### src/rtl/md5_sched_pkg.sv
// Shared types and constants for the MD5 job scheduler and its message buffer.
package md5_sched_pkg;

    typedef enum logic [2:0] {
        S_IDLE  = 3'd0,
        S_LOAD  = 3'd1,
        S_START = 3'd2,
        S_RUN   = 3'd3,
        S_DONE  = 3'd4
    } sched_state_t;

    localparam int BEATS_PER_BLOCK = 8;
    localparam int WORD_BITS       = 64;
    localparam int DIGEST_BITS     = 128;

    localparam logic [63:0] DEF_IN_BASE  = 64'h0000_0000_4000_0000;
    localparam logic [63:0] DEF_OUT_BASE = 64'h0000_0000_4000_0100;
    localparam int          DEF_TIMEOUT  = 65535;

endpackage

### src/rtl/md5_msg_buffer.sv
// One 512-bit message block held as 8 x 64-bit words: a write port, a
// registered read port and a synchronous clear-all. Storage has no reset;
// a new job clears it explicitly.
module md5_msg_buffer
    import md5_sched_pkg::*;
(
    input  logic                               clk,
    input  logic                               clear,
    input  logic                               wr_en,
    input  logic [$clog2(BEATS_PER_BLOCK)-1:0] wr_addr,
    input  logic [WORD_BITS-1:0]               wr_data,
    input  logic                               rd_en,
    input  logic [$clog2(BEATS_PER_BLOCK)-1:0] rd_addr,
    output logic [WORD_BITS-1:0]               rd_data
);

    logic [WORD_BITS-1:0] mem [BEATS_PER_BLOCK];

    // Clear first so a write in the same cycle lands on top of the cleared block.
    always_ff @(posedge clk) begin
        if (clear) begin
            for (int i = 0; i < BEATS_PER_BLOCK; i++) begin
                mem[i] <= '0;
            end
        end
        if (wr_en) begin
            mem[wr_addr] <= wr_data;
        end
        if (rd_en) begin
            rd_data <= mem[rd_addr];
        end
    end

endmodule

### src/rtl/md5_job_scheduler.sv
// Collects one message block from a beat stream, kicks the MD5 core, serves
// the core's memory reads from the buffer, captures the digest it writes back
// and presents that digest on the result stream.
module md5_job_scheduler
    import md5_sched_pkg::*;
#(
    parameter logic [63:0] IN_BASE  = DEF_IN_BASE,
    parameter logic [63:0] OUT_BASE = DEF_OUT_BASE,
    parameter int          TIMEOUT  = DEF_TIMEOUT
) (
    input  logic                   clk,
    input  logic                   reset,
    input  logic                   msg_valid,
    output logic                   msg_ready,
    input  logic [WORD_BITS-1:0]   msg_data,
    input  logic                   msg_last,
    output logic                   digest_valid,
    input  logic                   digest_ready,
    output logic [DIGEST_BITS-1:0] digest_data,
    output logic                   busy,
    output logic                   error,
    output logic                   core_start,
    input  logic                   core_done,
    input  logic                   core_oe,
    input  logic [63:0]            core_addr,
    output logic [WORD_BITS-1:0]   core_rdata,
    output logic                   core_datardy,
    input  logic                   core_we,
    input  logic [WORD_BITS-1:0]   core_wdata,
    input  logic [11:0]            core_size,
    output logic [31:0]            core_in_ptr,
    output logic [31:0]            core_out_ptr
);

    localparam int                IDX_W    = $clog2(BEATS_PER_BLOCK);
    localparam int                WD_W     = $clog2(TIMEOUT + 1);
    localparam logic [IDX_W-1:0]  IDX_LAST = IDX_W'(BEATS_PER_BLOCK - 1);
    localparam logic [WD_W-1:0]   WD_LAST  = WD_W'(TIMEOUT - 1);
    localparam logic [63:0]       WIN_SIZE = 64'(BEATS_PER_BLOCK * 8);
    localparam logic [63:0]       OUT_HI   = OUT_BASE + 64'd8;

    sched_state_t         state_q, state_d;
    logic [IDX_W-1:0]     load_idx;
    logic [WD_W-1:0]      watchdog;
    logic                 rd_hit;
    logic [WORD_BITS-1:0] buf_rdata;
    logic [63:0]          rd_offset;
    logic                 beat_accept, first_beat;
    logic                 in_run, core_rd, core_wr;
    logic                 wr_lo, wr_hi, wr_good, wr_bad;
    logic                 rd_in_window, buf_rd_en, timeout_hit;

    assign core_in_ptr  = IN_BASE[31:0];
    assign core_out_ptr = OUT_BASE[31:0];

    assign beat_accept = msg_valid && msg_ready;
    assign first_beat  = beat_accept && (state_q == S_IDLE);

    assign in_run  = (state_q == S_RUN);
    assign core_rd = in_run && core_oe;
    assign core_wr = in_run && core_we;

    assign wr_lo   = (core_addr == OUT_BASE);
    assign wr_hi   = (core_addr == OUT_HI);
    assign wr_good = core_wr && (core_size == 12'd64) && (wr_lo || wr_hi);
    assign wr_bad  = core_wr && !wr_good;

    // Addresses below IN_BASE wrap to huge offsets, so one compare bounds both sides.
    assign rd_offset    = core_addr - IN_BASE;
    assign rd_in_window = (rd_offset < WIN_SIZE);
    assign buf_rd_en    = core_rd && !core_we && rd_in_window;

    assign timeout_hit = in_run && (watchdog == WD_LAST);

    assign core_rdata = rd_hit ? buf_rdata : '0;

    md5_msg_buffer u_buffer (
        .clk     (clk),
        .clear   (first_beat),
        .wr_en   (beat_accept),
        .wr_addr (load_idx),
        .wr_data (msg_data),
        .rd_en   (buf_rd_en),
        .rd_addr (rd_offset[5:3]),
        .rd_data (buf_rdata)
    );

    // State register.
    always_ff @(posedge clk or negedge reset) begin
        if (!reset) state_q <= S_IDLE;
        else        state_q <= state_d;
    end

    // Next-state and handshake outputs for the job sequence.
    always_comb begin
        state_d      = state_q;
        msg_ready    = 1'b0;
        busy         = 1'b1;
        core_start   = 1'b0;
        digest_valid = 1'b0;
        case (state_q)
            S_IDLE: begin
                msg_ready = 1'b1;
                busy      = 1'b0;
                if (msg_valid) state_d = msg_last ? S_START : S_LOAD;
            end
            S_LOAD: begin
                msg_ready = 1'b1;
                if (msg_valid && (msg_last || load_idx == IDX_LAST)) state_d = S_START;
            end
            S_START: begin
                core_start = 1'b1;
                state_d    = S_RUN;
            end
            S_RUN: begin
                if (core_done || timeout_hit) state_d = S_DONE;
            end
            S_DONE: begin
                digest_valid = 1'b1;
                if (digest_ready) state_d = S_IDLE;
            end
            default: state_d = S_IDLE;
        endcase
    end

    // Word pointer for incoming beats; returns to 0 whenever a block is closed.
    always_ff @(posedge clk or negedge reset) begin
        if (!reset) begin
            load_idx <= '0;
        end else if (beat_accept) begin
            load_idx <= (state_d == S_LOAD) ? load_idx + 1'b1 : '0;
        end
    end

    // Watchdog restarts at START and counts every RUN cycle.
    always_ff @(posedge clk or negedge reset) begin
        if (!reset) begin
            watchdog <= '0;
        end else if (state_q == S_START) begin
            watchdog <= '0;
        end else if (in_run) begin
            watchdog <= watchdog + 1'b1;
        end
    end

    // Core bus responses, digest capture and the sticky error flag.
    always_ff @(posedge clk or negedge reset) begin
        if (!reset) begin
            core_datardy <= 1'b0;
            rd_hit       <= 1'b0;
            digest_data  <= '0;
            error        <= 1'b0;
        end else begin
            core_datardy <= core_rd || core_wr;
            rd_hit       <= buf_rd_en;
            if (wr_good && wr_lo) digest_data[WORD_BITS-1:0]           <= core_wdata;
            if (wr_good && wr_hi) digest_data[DIGEST_BITS-1:WORD_BITS] <= core_wdata;
            if (first_beat) begin
                error <= 1'b0;
            end else if (wr_bad || (core_wr && core_oe) || timeout_hit) begin
                error <= 1'b1;
            end
        end
    end

endmodule
### config.mk
export PLATFORM = ihp-sg13g2
export DESIGN_NAME = md5_job_scheduler
export DESIGN_NICKNAME = d
export VERILOG_FILES = /design/src/rtl/md5_sched_pkg.sv /design/src/rtl/md5_msg_buffer.sv /design/src/rtl/md5_job_scheduler.sv
export SDC_FILE = /design/constraint.sdc
export NUM_CORES = 1
export LEC_CHECK = 0
export BUFFER_PORTS_ARGS = -buffer_cell sg13g2_buf_2
export CORE_ASPECT_RATIO = 0.6
export CORE_MARGIN = 22
export CORE_UTILIZATION = 58
export CTS_CLUSTER_SIZE = 5
export DETAILED_ROUTE_END_ITERATION = 8
export PLACE_DENSITY = 0.86
export SLEW_MARGIN = 10
export SYNTH_ARGS = -nofsm -noshare
export SYNTH_HDL_FRONTEND = slang
export SYNTH_SLANG_ARGS = --single-unit
### constraint.sdc
create_clock -name clk -period 2 [get_ports clk]
set_clock_uncertainty 0.1 [all_clocks]
set_input_delay 0.4 -clock clk [delete_from_list [all_inputs] [get_ports clk]]
set_output_delay 0.4 -clock clk [all_outputs]
set_load 0.05 [all_outputs]
==> metrics.txt, run 1 <==
run status=finished, violations left; violations in the final reports=fanout limit; drt via density=6.46; final wirelength=154000 µm; wire length on Metal4=7670 µm; Final HPWL DP=107000 µm; TritonCTS clock tree=built; aggregate negative setup slack=0 ns; list of cells traversed by the critical path=nand3b_1 -> nor4_2 -> and4_1 -> nand4_1 -> nor3_2 -> buf_8 -> buf_8 -> buf_8 -> mux2_1; total via count in the routed design=27.8k; delay-heaviest family, CP=simple AND/OR/NAND/NOR gates; Setup-failing EPs final=0; critical-path maximum fanout=8; category of the worst setup path launch point=register; flops & latches, synth=729; antenna diode instance count=0; standard cell core area=105000 µm²; cells taking the most area after synthesis=dfrbpq_1, mux4_1, o21ai_1; cell chosen for the clock root=buf_16; power density normalized to cell area=659 nW/µm²; Remaining DRCs=0; number of hold violations in the final report=0; ratio of final minimum period to clock period=0.953; proportion of synthesized chip area in sequential cells=0.580; Nets=4500; Skew-Pair Late Insertion Delay=0.40 ns; count of standard-cell rows=66; pin count of the biggest net entering global routing=17; worst min-delay path class=in -> reg; cell types with the highest counts after synthesis=dfrbpq_1, o21ai_1, nand3_1; count of pins over their slew limit=0; Die Y-Extent=296 µm; ANT nets after route=0; number of max-fanout violations in the final report=1; first-pass GRT wire length=225000 µm; dominant register cell in the synthesized netlist=dfrbpq_1; initial antenna violation count=0; Buf/Inv on CP=3; area leader, netlist=dfrbpq_1; floorplan die area=138000 µm²; Post-Syn Instances=2914; Post-Syn Area per Cell=21.1 µm²; cell with the most instances on the worst path=buf_8; iteration-0 DRC count of the detailed router=2256; number of buffers added by the clock tree synthesis step=195; most frequently used cell type in the post-synthesis netlist=dfrbpq_1; total leakage power=2.29 µW; Metal3 WL=65300 µm; post-synthesis instance area=61600 µm²; max-capacitance violation count=0; post-CTS setup-driven buffer insertion count=0; count of port buffers added during placement=409; area overhead of the layout relative to synthesis=30.1%; share of final-layout standard cells stronger than drive strength 1=0.175; synth warn=1; stage delay of the slowest cell on the critical path=0.25 ns; critical path data required time=2.18 ns; distinct cell type count of the synthesized netlist=36; num ports=474; htree depth=5; RSZ-0062 raised after global routing=no; Tapcell Cnt=0; measured slew at the worst slew-check pin=0.452 ns; wire length per cell after detailed routing=35.8 µm; die width=465 µm; clock-pin slew on the worst setup and hold paths=0.02 ns; vias in the first global route=27.8k; critical path capture point type=register; routability cong.=0.502; global route total overflow=0; WP data arrival=2.08 ns; number of clock sinks=729; number of buffers on the longest clock path=4; master of the slowest instance on the critical path=dfrbpq_1; achievable frequency=0.524 GHz; instance area at placement=70700 µm²; Final Cell Area=80200 µm²; Crit Path Class=reg -> reg; starting density of the core=0.587; number of optimization iterations in the first detailed-route pass=5; post-route minimum period=1.91 ns; Rel. slew slack=0.820; top cell type's share of synthesized area=0.580; gr usage total=0.140; wire length on Metal2=80600 µm; maximum vdd drop=43900 µV; overall power consumption=52800 µW
==> cell type report <==
class,count,area (µm²)
Inverter,81,443
Timing Repair Buffer,864,7930
Multi-Input combinational cell,1777,21900
Clock buffer,209,9480
Sequential cell,729,35700
Clock inverter,1,5.44
Tie cell,640,4640
Fill cell,3746,24700
==> worst register-to-register path: cells and delay by family (launching register included) <==
| kind | cells | stage delay [ns] |
|---|---|---|
| DFF | 1 | 0.25 |
| muxes | 1 | 0.18 |
| buffers and inverters | 3 | 0.34 |
| and+or+nand+nor | 5 | 0.92 |
==> layout by cell type (no fill, tap or decap), drive strengths merged <==
| cell | Yosys | layout |
|---|---|---|
| tiehi | 1 | 579 |
| a21oi | 7 | 7 |
| or2 | 2 | 2 |
| mux4 | 128 | 128 |
| nor2 | 21 | 21 |
| and4 | 1 | 1 |
| nor2b | 5 | 5 |
| xnor2 | 2 | 2 |
| dfrbpq | 729 | 729 |
| nor3 | 15 | 15 |
| tielo | 1 | 61 |
| or4 | 3 | 3 |
| nand2 | 275 | 275 |
| nor4 | 23 | 23 |
| a21o | 17 | 17 |
| buf | 325 | 1073 |
| nand3b | 1 | 1 |
| a22oi | 3 | 3 |
| xor2 | 2 | 2 |
| mux2 | 258 | 258 |
| o21ai | 524 | 524 |
| nand4 | 17 | 17 |
| nand3 | 401 | 401 |
| inv | 81 | 82 |
| and2 | 65 | 65 |
| or3 | 1 | 1 |
| nand2b | 6 | 6 |
==> state kept, by name, summed over array words and instances, names as in the netlist <==
signal / flops
u_buffer.mem: 512
digest_data: 128
u_buffer.rd_data: 64
watchdog: 16
load_idx: 3
state_q: 3
core_datardy: 1
error: 1
rd_hit: 1
==> logic make-up after synthesis <==
family                 synth area share
other                          0.000236
multiplexers                      0.155
XOR/XNOR                       0.000942
buffers and inverters            0.0641
flip-flops                        0.580
AO/OA/AOI/OAI                    0.0822
AND/OR/NAND/NOR                   0.118
==> per-stage QoR <==
step | utilization | worst slack (ns) | hold WS (ns) | std cells
after CTS | 0.764 | 0.0603 | 0.0143 | 4301
after global routing | 0.764 | 0.00699 | 0.00589 | 4301
after global placement | 0.674 | -0.118 | 0.174 | 4090
after floorplan | - | 0.231 | 0.166 | 3552
after detailed placement | 0.674 | -0.153 | 0.179 | 4091
final | 0.764 | 0.0931 | 0.0792 | 4301
==> power breakdown <==
part | internal, µW | switching (µW)
registers | 24200 | 1310
logic | 2520 | 3770
clock network | 15200 | 5870
total | 41900 | 11000
==> layer usage <==
layer | vias to the layer above | global-route usage | part of all wire
Metal5 | - | 0 | 0.0018
Metal4 | 27 | 0.00588 | 0.050
Metal3 | 1200 | 0.216 | 0.42
Metal2 | 13400 | 0.350 | 0.52
Metal1 | 13200 | - | -
==> worst paths after layout <==
path,startpoint,to,slack (ns),cells past startpoint
hold reg to reg,u_buffer.mem[0][58],u_buffer.mem[0][58],0.19,2
max in group asynchronous,reset,rd_hit,1.06,3
hold / removal,msg_data[32],u_buffer.mem[3][32],0.08,3
min in group asynchronous,reset,digest_data[21],0.35,2
setup / recovery,state_q[0],u_buffer.rd_data[14],0.09,9
setup reg to reg,state_q[0],u_buffer.rd_data[14],0.09,9
==> what timing repair did <==
action | 4_1_cts | 5_1_grt
pin swaps | 0 | 0
hold buffers | 0 | 0
setup endpoints to repair | 38 | 4
endpoints found under the hold margin | 0 | 0
gates resized for setup | 1 | 1
No activity file was read; power rests on OpenSTA's default activity.
==> run 2, diff against run 1 <==
==> constraint.sdc (replaced) <==
create_clock -name clk -period 2 [get_ports clk]
set_clock_uncertainty 0.1 [all_clocks]
set_input_delay 0.1 -clock clk [delete_from_list [all_inputs] [get_ports clk]]
set_output_delay 0.1 -clock clk [all_outputs]
set_load 0.05 [all_outputs]
==> metrics.txt, run 2 (same netlist as run 1, synthesis figures left out) <==
cell chosen for the clock root=buf_16; area overhead of the layout relative to synthesis=33.5%; initial antenna violation count=0 (unchanged); final wirelength=162000 µm (+5.5%); post-layout instance count excluding filler cells=4444 (+3.3%); power spent charging and discharging nets=11200 µW (+2.2%); gr usage total=0.148 (+0.00791); category of the worst setup path launch point=register; iteration-0 DRC count of the detailed router=2178 (-3.5%); standard cell core area=105000 µm² (unchanged); wire length on Metal4=10400 µm (+35%); achievable frequency=0.520 GHz (-0.75%); Rel. slew slack=0.816 (-0.00407); Remaining DRCs=0 (unchanged); ratio of final minimum period to clock period=0.961 (+0.00720); pin count of the biggest net entering global routing=17 (unchanged); die width=465 µm (unchanged); clock network fraction of design power=0.398 (about the same); number of hold violations in the final report=0 (unchanged); number of optimization iterations in the first detailed-route pass=5 (unchanged); starting density of the core=0.587 (unchanged); num ports=474 (unchanged); drt via density=6.49 (+0.53%); Largest Register=u_buffer.mem; slack of the worst reg-to-reg path=0.08 ns (about the same); clock-pin slew on the worst setup and hold paths=0.02 ns (about the same); TritonCTS clock tree=built; Final HPWL DP=107000 µm (-0.31%); number of clock sinks=729 (unchanged); WP data arrival=2.10 ns (+0.02 ns); Crit Path Class=reg -> reg; total via count in the routed design=28.8k (+3.9%); Nets=4643 (+3.2%); biggest regs=u_buffer.mem x512, digest_data x128, u_buffer.rd_data x64; count of standard-cell rows=66 (unchanged); antenna diode instance count=0 (unchanged); instance area at placement=70500 µm² (-0.29%); leading cell type in the layout, fill and taps excluded=dfrbpq_1; design internal power=42000 µW (+0.27%); Post-Place Cells=4093 (+0.049%); routability cong.=0.512 (+1.9%); htree depth=5 (unchanged); count of port buffers added during placement=409 (unchanged); power density normalized to cell area=647 nW/µm² (-1.9%); wire length on Metal2=84900 µm (+5.3%); Final Cell Area=82200 µm² (+2.6%); wire length per cell after detailed routing=36.5 µm (+2.1%); maximum vdd drop=16600 µV (-62%); number of buffers on the longest clock path=4 (unchanged); Placement Setup Slack=0.0211 ns (+0.175 ns); number of max-fanout violations in the final report=1 (unchanged); first-pass GRT wire length=237000 µm (+5.5%); flip-flop count of the largest register, all copies and words added=512 (unchanged); violations in the final reports=fanout limit; number of stages on the worst hold path=5 (+2); fillers=3533 (-5.7%); number of buffers added by the clock tree synthesis step=195 (unchanged); vias in the first global route=29.2k (+4.9%); Metal3 WL=66700 µm (+2.2%); run status=finished, violations left; critical-path maximum fanout=8 (unchanged); switching part of the total power=0.210 (+0.00318); critical path data required time=2.18 ns (about the same); max-capacitance violation count=0 (unchanged); floorplan die area=138000 µm² (unchanged); count of pins over their slew limit=0 (unchanged); share of final-layout standard cells stronger than drive strength 1=0.162 (-0.0130); highest-count cells in the layout ignoring fill and taps=dfrbpq_1, tiehi, o21ai_1; power share of the combinational group=0.121 (+0.002); Skew-Pair Late Insertion Delay=0.39 ns (about the same); global route total overflow=0 (unchanged); measured slew at the worst slew-check pin=0.462 ns (+0.0102 ns); critical path capture point type=register; post-route core utilization=0.784 (+0.0197); Setup-failing EPs final=0 (unchanged); post-route minimum period=1.92 ns (+0.0144 ns); Die Y-Extent=296 µm (unchanged); ANT nets after route=0 (unchanged); aggregate negative setup slack=0 ns (unchanged); worst min-delay path class=in -> reg; total leakage power=2.22 µW (-3.1%); minimum setup slack in the final design=0.0787 ns (-0.0144 ns); sequential share of power=0.481 (-0.002); Tapcell Cnt=0 (unchanged); R2R cell count=11 (+2)
-- run 2: power groups by stage --
stage	combinational, µW	sequential (µW)	clock (µW)
floorplan	4260	25000	0
global placement	5500	25400	0
detailed placement	5770	25500	0
CTS	6240	25500	21000
global route	7020	25700	21700
finish	6460	25600	21200
-- run 2: routing by layer --
layer	global-route usage	share of wire
Metal2	0.372	0.52
Metal3	0.222	0.41
Metal4	0.0106	0.064
Metal5	0.000489	0.0015
-- run 2: final cells by class --
class                   count  area (µm²)  share of cell area
flip-flops and latches    729       35700               0.434
multi-input cells        1777       21900               0.267
repair buffers           1007       10000               0.122
clock buffers             209        9480               0.115
tie cells                 640        4640              0.0565
inverters                  81         443             0.00538
clock inverters             1        5.44           0.0000662
-- run 2: what timing repair did --
item                       in CTS  in global routing
hold buffers                  136                  0
setup buffers                   2                  3
gates resized for setup         0                  3
setup endpoints to repair      23                 28
pin swaps                       1                  1
hold endpoints to repair      650                  0
-- run 2: path summary, 6_finish.rpt --
check / end / from
max reg2reg: u_buffer.rd_data[12] / state_q[2]
min: rd_hit / core_addr[50]
min in group asynchronous: digest_data[15] / reset
max in group asynchronous: watchdog[4] / reset
min reg2reg: u_buffer.mem[6][48] / u_buffer.mem[6][48]
max: u_buffer.rd_data[12] / state_q[2]
-- run 2: through the flow --
step | hold slack [ns] | power, µW
2_1_floorplan | 0.0956 | 29300
3_3_place_gp | 0.172 | 30900
3_5_place_dp | 0.178 | 31300
4_1_cts | 0.0126 | 52700
5_1_grt | 0.0131 | 54500
6_report | 0.0674 | 53200
-- run 2: worst max-delay path: stages (launching register included) --
cell and delay, ns:
dfrbpq_1 0.21, nand3b_1 0.12, buf_4 0.10, nor4_2 0.11
and4_1 0.20, nand4_1 0.16, nor3_2 0.18, buf_8 0.14
buf_1 0.10, buf_8 0.11, buf_8 0.10, mux2_1 0.16
==> run 3, diff against run 2 <==
- PLACE_DENSITY: 0.86 -> 0.83
==> metrics.txt, run 3 (same netlist as run 1, synthesis figures left out) <==
run status=finished, violations left; violations in the final reports=fanout limit; maximum vdd drop=17700 µV (+6.8%); iteration-0 DRC count of the detailed router=2000 (-8.2%); WP data arrival=2.04 ns (-0.06 ns); initial antenna violation count=0 (unchanged); gr usage total=0.141 (-0.00666); number of buffers added by the clock tree synthesis step=195 (unchanged); Crit Path Class=reg -> reg; cell chosen for the clock root=buf_16; number of optimization iterations in the first detailed-route pass=5 (unchanged); count of pins over their slew limit=0 (unchanged); hold_ws=0.0961 ns (+0.0287 ns); routing layer with the top usage in global route=Metal2; Largest Register=u_buffer.mem; share of final-layout standard cells stronger than drive strength 1=0.168 (+0.00615); power density normalized to cell area=645 nW/µm² (-0.22%); wire length on Metal2=80700 µm (-5.0%); ratio of final minimum period to clock period=0.940 (-0.0210); wire length on Metal4=8010 µm (-23%); post-route core utilization=0.782 (-0.00182); Post-Place Cells=4085 (-0.20%); routability cong.=0.538 (+5.0%); vias in the first global route=28.3k (-2.8%); first-pass GRT wire length=227000 µm (-4.5%); antenna diode instance count=0 (unchanged); Nets=4635 (-0.17%); pin count of the biggest net entering global routing=17 (unchanged); post-route minimum period=1.88 ns (-0.0419 ns); critical-path maximum fanout=8 (unchanged); max-capacitance violation count=0 (unchanged); area overhead of the layout relative to synthesis=33.1%; Final HPWL DP=106000 µm (-0.58%); flip-flop count of the largest register, all copies and words added=512 (unchanged); final wirelength=156000 µm (-4.2%); Tapcell Cnt=0 (unchanged); floorplan die area=138000 µm² (unchanged); wire length per cell after detailed routing=35.1 µm (-4.0%); post-layout instance count excluding filler cells=4436 (-0.18%); Rel. slew slack=0.816 (+0.000877); leading cell type in the layout, fill and taps excluded=dfrbpq_1; worst min-delay path class=in -> reg; total leakage power=2.20 µW (-0.79%); fillers=3666 (+3.8%); ANT nets after route=0 (unchanged); Die Y-Extent=296 µm (unchanged); number of clock sinks=729 (unchanged); Setup-failing EPs final=0 (unchanged); TritonCTS clock tree=built; aggregate negative setup slack=0 ns (unchanged); count of standard-cell rows=66 (unchanged); clock-pin slew on the worst setup and hold paths=0.02 ns (about the same); Global Route Metal3 Usage=0.222 (about the same); number of hold violations in the final report=0 (unchanged); routing usage on Metal2=0.348 (-0.0247); total via count in the routed design=28.0k (-3.0%); achievable frequency=0.532 GHz (+2.2%); overall power consumption=53000 µW (-0.45%); measured slew at the worst slew-check pin=0.460 ns (-0.00220 ns); global route total overflow=0 (unchanged); number of max-fanout violations in the final report=1 (unchanged); number of buffers on the longest clock path=4 (unchanged); Metal4 routing resource usage after global routing=0.00639 (-0.00425); count of port buffers added during placement=409 (unchanged); htree depth=5 (unchanged); Metal3 WL=66700 µm (-0.12%); starting density of the core=0.587 (unchanged); Skew-Pair Late Insertion Delay=0.40 ns (about the same); biggest regs=u_buffer.mem x512, digest_data x128, u_buffer.rd_data x64; standard cell core area=105000 µm² (unchanged); category of the worst setup path launch point=register; highest-count cells in the layout ignoring fill and taps=dfrbpq_1, tiehi, o21ai_1; critical path capture point type=register; Remaining DRCs=0 (unchanged); num ports=474 (unchanged); drt via density=6.31 (-2.8%); die width=465 µm (unchanged); critical path data required time=2.16 ns (-0.02 ns)
-- run 3: cell type report --
cell class	count	area, µm²	share of cell area
Clock inverter	1	5.44	0.0000663
Clock buffer	209	9480	0.116
Sequential cell	729	35700	0.435
Multi-Input combinational cell	1777	21900	0.268
Timing Repair Buffer	999	9800	0.119
Inverter	81	443	0.00540
Tie cell	640	4640	0.0566
-- run 3: path summary, 6_finish.rpt --
check / startpoint / end / slack (ns) / cells after the start
worst max-delay path: state_q[2] / digest_data[99] / 0.12 / 8
worst min-delay path: core_addr[40] / rd_hit / 0.1 / 6
worst max register to register: state_q[2] / digest_data[99] / 0.12 / 8
worst min register to register: u_buffer.mem[0][17] / u_buffer.mem[0][17] / 0.19 / 2
max in group asynchronous: reset / digest_data[11] / 0.78 / 5
min in group asynchronous: reset / digest_data[62] / 0.37 / 3
-- run 3: metal layers --
layer	vias to the layer above	share of wire
Metal5	-	0.0012
Metal4	24	0.052
Metal3	1154	0.43
Metal2	13400	0.52
Metal1	13400	-
-- run 3: timing repair --
item,CTS,global route
setup buffers,0,1
hold buffers,140,0
endpoints found under the hold margin,664,0
setup endpoints to repair,0,20
resized for setup,0,2
-- run 3: power breakdown --
part           internal [µW]  switching (µW)
Combinational           2630            3770
Sequential             24200            1240
Clock                  15200            5950
-- run 3: through the flow --
step	worst slack, ns	instance area, µm²
after floorplan	0.459	66200
after global placement	0.0292	70200
after detailed placement	0.0155	70300
after CTS	0.136	82000
after global routing	-0.0309	82000
final	0.121	82000
-- run 3: critical path, cell delays in order (launching register included) --
cell and delay [ns]:
dfrbpq_1 0.21, nand2b_2 0.19, nor2_2 0.15, nand4_1 0.13, or4_1 0.25, or2_1 0.23
buf_1 0.13, buf_2 0.16, mux2_1 0.19
